**config.mk**
```make
export PLATFORM = ihp-sg13g2
export DESIGN_NAME = mem_access_unit
export DESIGN_NICKNAME = d
export VERILOG_FILES = /design/src/rtl/mem_access_unit.sv
export SDC_FILE = /design/constraint.sdc
export NUM_CORES = 1
export LEC_CHECK = 0
export ABC_AREA = 1
export BUFFER_PORTS_ARGS = -buffer_cell sg13g2_buf_2
export CAP_MARGIN = 10
export CORE_MARGIN = 22
export CORE_UTILIZATION = 41
export CTS_CLUSTER_DIAMETER = 100
export DETAILED_ROUTE_END_ITERATION = 7
export GPL_ROUTABILITY_DRIVEN = 1
export GPL_TIMING_DRIVEN = 0
export PLACE_DENSITY = 0.63
export SETUP_SLACK_MARGIN = 0.02
export SLEW_MARGIN = 40
export SYNTH_ARGS = -nofsm -noshare
export SYNTH_HDL_FRONTEND = slang
export SYNTH_SLANG_ARGS = --single-unit
```
**constraint.sdc**
```tcl
create_clock -name clk -period 1.3 [get_ports clk]
set_input_delay 0.065 -clock clk [delete_from_list [all_inputs] [get_ports clk]]
set_output_delay 0.065 -clock clk [all_outputs]
set_load 0.005 [all_outputs]
```
**src/rtl/mem_access_unit.sv**
```systemverilog
// Load/store unit: decodes the ROM/RAM region and splits word-straddling accesses into two beats.
// Build option MEM_ACCESS_STRICT_ALIGN_EN: misaligned accesses fault instead of being split.
//
// state  | meaning
// IDLE   | ready, waiting for a request
// BEAT0  | first device beat at word W0
// BEAT1  | second device beat at word W1 (straddling access only)
// WAIT   | read data of the last read beat returns
// RESP   | one-cycle response pulse
module mem_access_unit #(
   parameter int                   SEL_WIDTH      = 8,
   parameter logic [SEL_WIDTH-1:0] ROM_SELECT     = SEL_WIDTH'(8'h00),
   parameter logic [SEL_WIDTH-1:0] RAM_SELECT     = SEL_WIDTH'(8'h01),
   parameter int                   ROM_ADDR_WIDTH = 8,
   parameter int                   RAM_ADDR_WIDTH = 8
) (
   input  logic                      clk,
   input  logic                      reset_n,
   input  logic                      req_valid,
   output logic                      req_ready,
   input  logic                      req_we,
   input  logic                      req_signed,
   input  logic [1:0]                req_size,
   input  logic [31:0]               req_addr,
   input  logic [31:0]               req_wdata,
   output logic                      resp_valid,
   output logic [31:0]               resp_rdata,
   output logic                      resp_fault,
   output logic                      rom_re,
   output logic [ROM_ADDR_WIDTH-1:0] rom_addr,
   input  logic [31:0]               rom_rdata,
   output logic                      ram_re,
   output logic                      ram_we,
   output logic [3:0]                ram_be,
   output logic [RAM_ADDR_WIDTH-1:0] ram_addr,
   output logic [31:0]               ram_wdata,
   input  logic [31:0]               ram_rdata
);

   typedef enum logic [2:0] {S_IDLE, S_BEAT0, S_BEAT1, S_WAIT, S_RESP} state_t;

   state_t                    r_state;
   logic                      r_we;
   logic                      r_signed;
   logic                      r_is_rom;
   logic                      r_split;
   logic [1:0]                r_size;
   logic [1:0]                r_off;
   logic [7:0]                r_mask;
   logic [31:0]               r_wdata;
   logic [31:0]               r_d0;
   logic [ROM_ADDR_WIDTH-1:0] r_rom_w0;
   logic [RAM_ADDR_WIDTH-1:0] r_ram_w0;
   logic                      r_resp_valid;
   logic                      r_resp_fault;
   logic [31:0]               r_resp_rdata;

   logic [SEL_WIDTH-1:0] w_sel;
   logic                 w_hit_rom;
   logic                 w_hit_ram;
   logic                 w_fault;
   logic                 w_accept;
   logic [7:0]           w_mask_base;
   logic [7:0]           w_mask;

   assign w_sel     = req_addr[31:32-SEL_WIDTH];
   assign w_hit_rom = (w_sel == ROM_SELECT);
   assign w_hit_ram = (w_sel == RAM_SELECT) & ~w_hit_rom;

   always_comb begin
      case (req_size)
         2'd0:    w_mask_base = 8'h01;
         2'd1:    w_mask_base = 8'h03;
         2'd3:    w_mask_base = 8'h0f;
         default: w_mask_base = 8'h00;
      endcase
   end

   assign w_mask = w_mask_base << req_addr[1:0];

`ifdef MEM_ACCESS_STRICT_ALIGN_EN
   logic w_misalign;
   assign w_misalign = ((req_size == 2'd1) & req_addr[0]) |
                       ((req_size == 2'd3) & (req_addr[1:0] != 2'd0));
   assign w_fault = (req_size == 2'd2) | ~(w_hit_rom | w_hit_ram) |
                    (w_hit_rom & req_we) | w_misalign;
`else
   assign w_fault = (req_size == 2'd2) | ~(w_hit_rom | w_hit_ram) |
                    (w_hit_rom & req_we);
`endif

   assign w_accept = req_valid & req_ready;

   // Load assembly: the second beat's data arrives live in WAIT, the first was captured in BEAT1.
   logic [31:0] w_dev_rdata;
   logic [31:0] w_lo;
   logic [31:0] w_hi;
   logic [63:0] w_rshift;
   logic [31:0] w_raw;
   logic [31:0] w_load;
   logic [63:0] w_wshift;

   assign w_dev_rdata = r_is_rom ? rom_rdata : ram_rdata;
   assign w_lo        = r_split ? r_d0 : w_dev_rdata;
   assign w_hi        = r_split ? w_dev_rdata : 32'd0;
   assign w_rshift    = {w_hi, w_lo} >> {r_off, 3'b000};
   assign w_raw       = w_rshift[31:0];
   assign w_wshift    = {32'd0, r_wdata} << {r_off, 3'b000};

   always_comb begin
      case (r_size)
         2'd0:    w_load = {{24{r_signed & w_raw[7]}}, w_raw[7:0]};
         2'd1:    w_load = {{16{r_signed & w_raw[15]}}, w_raw[15:0]};
         default: w_load = w_raw;
      endcase
   end

   logic w_beat;
   logic w_beat1;
   logic w_ram_beat;

   assign w_beat1    = (r_state == S_BEAT1);
   assign w_beat     = (r_state == S_BEAT0) | w_beat1;
   assign w_ram_beat = w_beat & ~r_is_rom;

   assign req_ready = (r_state == S_IDLE) & reset_n;
   assign rom_re    = w_beat & r_is_rom;
   assign rom_addr  = rom_re ? (w_beat1 ? r_rom_w0 + ROM_ADDR_WIDTH'(1) : r_rom_w0) : '0;
   assign ram_re    = w_ram_beat & ~r_we;
   assign ram_we    = w_ram_beat & r_we;
   assign ram_be    = w_ram_beat ? (w_beat1 ? r_mask[7:4] : r_mask[3:0]) : 4'd0;
   assign ram_addr  = w_ram_beat ? (w_beat1 ? r_ram_w0 + RAM_ADDR_WIDTH'(1) : r_ram_w0) : '0;
   assign ram_wdata = ram_we ? (w_beat1 ? w_wshift[63:32] : w_wshift[31:0]) : 32'd0;

   assign resp_valid = r_resp_valid;
   assign resp_rdata = r_resp_rdata;
   assign resp_fault = r_resp_fault;

   logic w_unused;
   assign w_unused = ^{req_addr, w_rshift[63:32]};

   always_ff @(posedge clk or negedge reset_n) begin
      if (!reset_n) begin
         r_state      <= S_IDLE;
         r_we         <= 1'b0;
         r_signed     <= 1'b0;
         r_is_rom     <= 1'b0;
         r_split      <= 1'b0;
         r_size       <= 2'd0;
         r_off        <= 2'd0;
         r_mask       <= 8'd0;
         r_wdata      <= 32'd0;
         r_d0         <= 32'd0;
         r_rom_w0     <= '0;
         r_ram_w0     <= '0;
         r_resp_valid <= 1'b0;
         r_resp_fault <= 1'b0;
         r_resp_rdata <= 32'd0;
      end else begin
         r_resp_valid <= 1'b0;
         case (r_state)
            S_IDLE: begin
               if (w_accept) begin
                  r_we     <= req_we;
                  r_signed <= req_signed;
                  r_is_rom <= w_hit_rom;
                  r_split  <= |w_mask[7:4];
                  r_size   <= req_size;
                  r_off    <= req_addr[1:0];
                  r_mask   <= w_mask;
                  r_wdata  <= req_wdata;
                  r_rom_w0 <= req_addr[ROM_ADDR_WIDTH+1:2];
                  r_ram_w0 <= req_addr[RAM_ADDR_WIDTH+1:2];
                  if (w_fault) begin
                     r_state      <= S_RESP;
                     r_resp_valid <= 1'b1;
                     r_resp_fault <= 1'b1;
                     r_resp_rdata <= 32'd0;
                  end else begin
                     r_state <= S_BEAT0;
                  end
               end
            end
            S_BEAT0: begin
               if (r_split) begin
                  r_state <= S_BEAT1;
               end else if (r_we) begin
                  r_state      <= S_RESP;
                  r_resp_valid <= 1'b1;
                  r_resp_fault <= 1'b0;
                  r_resp_rdata <= 32'd0;
               end else begin
                  r_state <= S_WAIT;
               end
            end
            S_BEAT1: begin
               r_d0 <= w_dev_rdata;
               if (r_we) begin
                  r_state      <= S_RESP;
                  r_resp_valid <= 1'b1;
                  r_resp_fault <= 1'b0;
                  r_resp_rdata <= 32'd0;
               end else begin
                  r_state <= S_WAIT;
               end
            end
            S_WAIT: begin
               r_state      <= S_RESP;
               r_resp_valid <= 1'b1;
               r_resp_fault <= 1'b0;
               r_resp_rdata <= w_load;
            end
            S_RESP: begin
               r_state <= S_IDLE;
            end
            default: begin
               r_state <= S_IDLE;
            end
         endcase
      end
   end

endmodule

```
Word level (Yosys, flattened, before mapping)
Cells that the tools add are included.
{ "word_totals": {"reg_bits": 125, "output_inout_bits": 90, "word_cells": 87} }
{ "classes": {"addsub": 1, "n_eq_ne": 11, "shift": 3, "n_mux": 32, "bitwise": 18, "n_reduce_logical": 8} }
{ "ops": {"columns": ["op", "count"], "rows": [
  ["32-bit 2-to-1 mux", 9],
  ["32-bit one-hot mux with 4 select lines", 1],
  ["32-bit one-hot mux with 2 select lines", 1],
  ["32-bit by 5-bit left shift with 64-bit output", 1],
  ["64-bit by 5-bit right shift with 32-bit output", 1],
  ["8-bit 2-to-1 mux", 3],
  ["3-bit 2-to-1 mux", 4],
  ["3-bit one-hot mux with 4 select lines", 1],
  ["4-bit one-hot mux with 3 select lines", 1],
  ["1-bit bitwise AND", 10],
  ["8-bit by 1-bit adder with 8-bit output, second input constant", 1],
  ["8-bit by 1-bit == test with 1-bit output, second input constant", 1],
  ["8-bit logical NOT", 1],
  ["1-bit 2-to-1 mux", 8],
  ["4-bit 2-to-1 mux", 2],
  ["1-bit one-hot mux with 4 select lines", 2],
  ["8-bit by 2-bit left shift with 8-bit output", 1],
  ["3-bit by 2-bit == test with 1-bit output, second input constant", 2],
  ["2-bit != test, second input constant", 3],
  ["2-bit by 1-bit == test with 1-bit output, second input constant", 2],
  ["2-bit == test, second input constant", 2],
  ["2-bit logical NOT", 2],
  ["1-bit inverter", 4],
  ["1-bit bitwise OR", 4],
  ["other kinds (6)", 6]
]} }

Logic depth before layout (Yosys ltp)
{ "logic_depth": {"word_depth": 10, "depth_mapped": 12, "ltp_nobuf": 10} }

Least setup slack after synthesis
Ideal clock, no wire load.
{ "synth_path": {"path_kind": "register to register", "startpoint": "reg r_state[0]", "endpoint": "reg r_resp_fault (netlist: resp_fault)", "setup_time_ns": 0.128, "arrival_ns": 1.058, "setup_slack_ns": 0.114, "path_stages_with_launch": 12, "cell_sequence": "dfrbpq_1 -> nor2_2 -> nand2_2 -> nor2b_2 -> and2_1 -> buf_4 -> nor2_2 -> nor2_2 -> nand3_1 -> buf_4 -> buf_4 -> o21ai_1"} }
{ "synth_via": {"elab_chain_cells": 5} }
{ "synth_rtl": {"columns": ["item", "line", "rtl"], "rows": [
  ["from (decl)", "42", "state_t r_state;"],
  ["from (signal assigned)", "144", "r_state <= S_IDLE;"],
  ["from (signal assigned)", "175", "r_state <= S_RESP;"],
  ["from (signal assigned)", "180", "r_state <= S_BEAT0;"],
  ["3-bit logical NOT", "126", "assign req_ready = (r_state == S_IDLE) & reset_n;"],
  ["1-bit bitwise AND", "126", null],
  ["net req_ready", "20", "output logic req_ready,"],
  ["1-bit bitwise AND", "92", "assign w_accept = req_valid & req_ready;"],
  ["2-bit != test (no line)", null, null],
  ["4-bit AND reduction (no line)", null, null],
  ["to (signal assigned)", "157", "r_resp_fault <= 1'b0;"],
  ["to (signal assigned)", "177", "r_resp_fault <= 1'b1;"],
  ["to (signal assigned)", "190", "r_resp_fault <= 1'b0;"],
  ["to (decl)", "55", "logic r_resp_fault;"]
]} }
The timed path passes the listed nets, and every way through them passes these cells.
A chain may end at the register's enable or synchronous reset.

Worst setup path after layout
{ "layout_path": {"startpoint": "reg r_state[0]", "endpoint": "out ram_addr[7]"} }
{ "layout_via": {"elab_chain_cells": 4} }
{ "layout_rtl": {"columns": ["item", "line", "rtl"], "rows": [
  ["3-bit by 1-bit == test with 1-bit output / 3-bit by 2-bit == test with 1-bit output (equally long branches)", "123, 122", null],
  ["1-bit bitwise OR", "123", "assign w_beat = (r_state == S_BEAT0) | w_beat1;"],
  ["1-bit bitwise AND", "124", "assign w_ram_beat = w_beat & ~r_is_rom;"],
  ["8-bit 2-to-1 mux (*)", "132", "assign ram_addr = w_ram_beat ? (w_beat1 ? r_ram_w0 + RAM_ADDR_WIDTH'(1) : r_ram_w0) : '0;"],
  ["to (decl)", "35", "output logic [RAM_ADDR_WIDTH-1:0] ram_addr,"]
]} }
Every way passes the cells marked *; elsewhere a longest branch is shown, timed or not.

==> qor.csv <==
metric,value,unit
antenna_cells,0,
finalSetupViolCount,139,
leakagePower,903.2,nW
timing.critical_path.buf_inv,3,
finalCritPeriodShare,128.8,%
end_kind,output pin,
layout-drive-gt1-share,35.67,%
hpwlAfterDp,38690,um
power_density,882.4,nW/um2
place_congestion,0.5826,
start_util,41.87,%
hold_viol_final,0,
max-clock-path-buffers,3,
ir_worst_vdd,22.98,mV
post_drt_wl_per_cell,31.70,um
drt_iter0_drc,643,
grt_pass1_wl,77010,um
final_area,24850,um2
num_vias,10400,
drv_slew,0,
p_seq_share,32.3,%
num_io_pins,225,
busiest_layer,Metal2,
cts_tree,done,
grt_antenna_before_repair,0,
die_w,232.9,um
critPathTopFamily,simple AND/OR/NAND/NOR gates,
clk_latency,0.37,ns
ys_top_cells_by_area,"dfrbpq_1 41%, nand2_1 13%, nand3_1 8.9%",
max_slew_margin,88.62,%
first_pass_iters,4,
drv_fanout,1,
wirelength,54290,um
grt.overflow.total,0,
worstMarginPinSlew,0.2854,ns
root_buffer,buf_8,
ys_seq_elements,123,
whs,0.01904,ns
numClockSinks,123,
min_period,1.675,ns
use_metal4,1.116,%
startpoint_type,register,
clk_pin_slew_worst_paths,0.03,ns
numCtsBuffers,49,
die_h,232.9,um
numPortBuffers,209,
failed_checks,"fanout limit, setup timing",
core.rowCount,49,
cp_cell_sequence,nor2_2 > buf_1 > nand2_2 > buf_8 > nor3_2 > nand2_2 > nor2_2 > nand2_2 > nor2_2 > nand2_2 > xor2_1 > nor2_1 > buf_2,
yosysTopAreaCell,dfrbpq_1,
fill_cells,1614,
area_delta_synth_final,69.88,%
n_tap_cell,0,
detailed_place.area,17240,um2
yosys_most_used_dff,dfrbpq_1,
synth_top_area_share,41.20,%
setup_tns,-30.23,ns
layout_setup_ws,-0.3745,ns
yosysUniqueCellTypes,27,
syn_area_per_cell,12.94,um2
syn_area,14630,um2
metal3_usage,20.27,%
fin_skew,0.006627,ns
postLayoutCoreUtil,71.12,%
rsz0062_at_grt,yes,
p_clk_share,23.7,%
htree_levels,5,
switching_share,31.58,%
cp_slowest_stage_delay,0.18,ns
status,"complete, but fails checks",
vias_per_cell,6.070,
cp_slowest_cell,dfrbpq_2,
cp_common_cell,nand2_2,
nets,1845,
coreArea,34940,um2
maxCapViolCount,0,
clock.fmax,0.5972,GHz
cp.arrival,1.61,ns
die_area,54240,um2
grt_max_degree,17,
yosys_warnings,1,
ys_seq_area_share,41.20,%
path_max_fanout,3,
syn-instance-count,1130,
power.switching,6.925,mW
antenna_left,0,
grt_use_metal2,30.52,%
post-route-drc-count,0,
track_usage,12.69,%
total_power,21.93,mW
synthesis.nets,1265,
p_int,15.00,mW
power_frac_comb,44.0,%
critical_path_class,register to output pin,
hold_path_class,primary input to register,
grt_pass1_vias,10340,
required,1.24,ns
==> state kept, by name (all words and copies together) (netlist names) <==
register,count
r_ram_w0,8
resp_rdata,32
r_signed,1
resp_valid,1
r_size,2
resp_fault,1
r_is_rom,1
r_wdata,32
r_we,1
r_d0,32
r_off,2
r_mask,7
r_state,3
==> cells by family after synthesis <==
family	count (synthesis)	share of synthesized area, %
xor+xnor	7	0.6947
compound gates	206	13.59
flops	123	41.20
buf+inv	187	8.746
mux	38	4.714
simple gates	569	31.06
==> worst register-to-register path: cells and delay by family, from the launching register on <==
family,cells,stage delay (ns)
AO/OA/AOI/OAI,1,0.07
flip-flops,1,0.18
buffers and inverters,8,0.70
AND/OR/NAND/NOR,7,0.57
==> worst paths after layout <==
path	slack, ns	to	startpoint	cells after the start
min reg2reg	0.29	resp_rdata[28]	resp_rdata[28]	2
max reg2reg	-0.34	resp_fault	r_state[0]	16
min	0.02	r_d0[18]	ram_rdata[18]	5
min in group asynchronous	0.31	r_d0[9]	reset_n	3
max	-0.37	ram_addr[7]	r_state[0]	13
max in group asynchronous	0.34	resp_rdata[26]	reset_n	5
==> synthesized netlist by cell type (7+ instances only) <==
master / number
a21o_1: 14
a21oi_1: 68
a22oi_1: 38
and2_1: 8
buf_1: 50
buf_2: 18
buf_4: 10
dfrbpq_1: 123
inv_1: 103
mux2_1: 38
nand2_1: 271
nand3_1: 144
nand3b_1: 8
nor2_1: 106
nor2_2: 7
nor3_1: 9
o21ai_1: 86
==> power groups by stage <==
stage	logic [mW]	clock network, mW	registers, mW
after global routing	10.3	5.40	7.17
after global placement	5.81	0	7.07
final	9.65	5.20	7.08
after CTS	8.71	5.19	7.06
after detailed placement	6.21	0	7.07
after floorplan	4.15	0	6.94
==> through the flow <==
step,instances,setup slack [ns]
final,1713,-0.3745
after global routing,1713,-0.5181
after CTS,1687,-0.3298
after detailed placement,1437,-0.7794
after global placement,1339,-1.399
after floorplan,1130,0.1144
==> final cells by class <==
type	instances	area [um2]	area share [%]
clock buffers	49	1504	6.053
flip-flops and latches	123	6031	24.27
inverters	109	640.5	2.577
multi-input cells	820	7880	31.71
repair buffers	533	7232	29.10
plain buffers	74	1535	6.177
clock inverters	5	27.22	0.1095
==> placed cells by master (no fill, tap or decap), types with 74 or more instances in the layout <==
| master | n |
|---|---|
| inv_1 | 102 |
| buf_1 | 148 |
| nand2_2 | 90 |
| buf_2 | 251 |
| buf_8 | 92 |
| dlygate4sd3_1 | 74 |
| o21ai_1 | 86 |
| nand2_1 | 187 |
| nand3_1 | 144 |
| dfrbpq_1 | 120 |
==> repair_timing <==
action,in CTS,in global routing
setup buffers,158,50
pin swaps,80,75
gates resized for setup,383,161
endpoints found under the setup margin,167,156
endpoints found under the hold margin,67,0
hold buffers,74,0
==> routing by layer <==
layer	routed length, um	share of wire [%]
Metal4	4713	8.7
Metal2	25780	47
Metal5	180	0.33
Metal3	23620	44
Power figures use the tool's default switching activity.
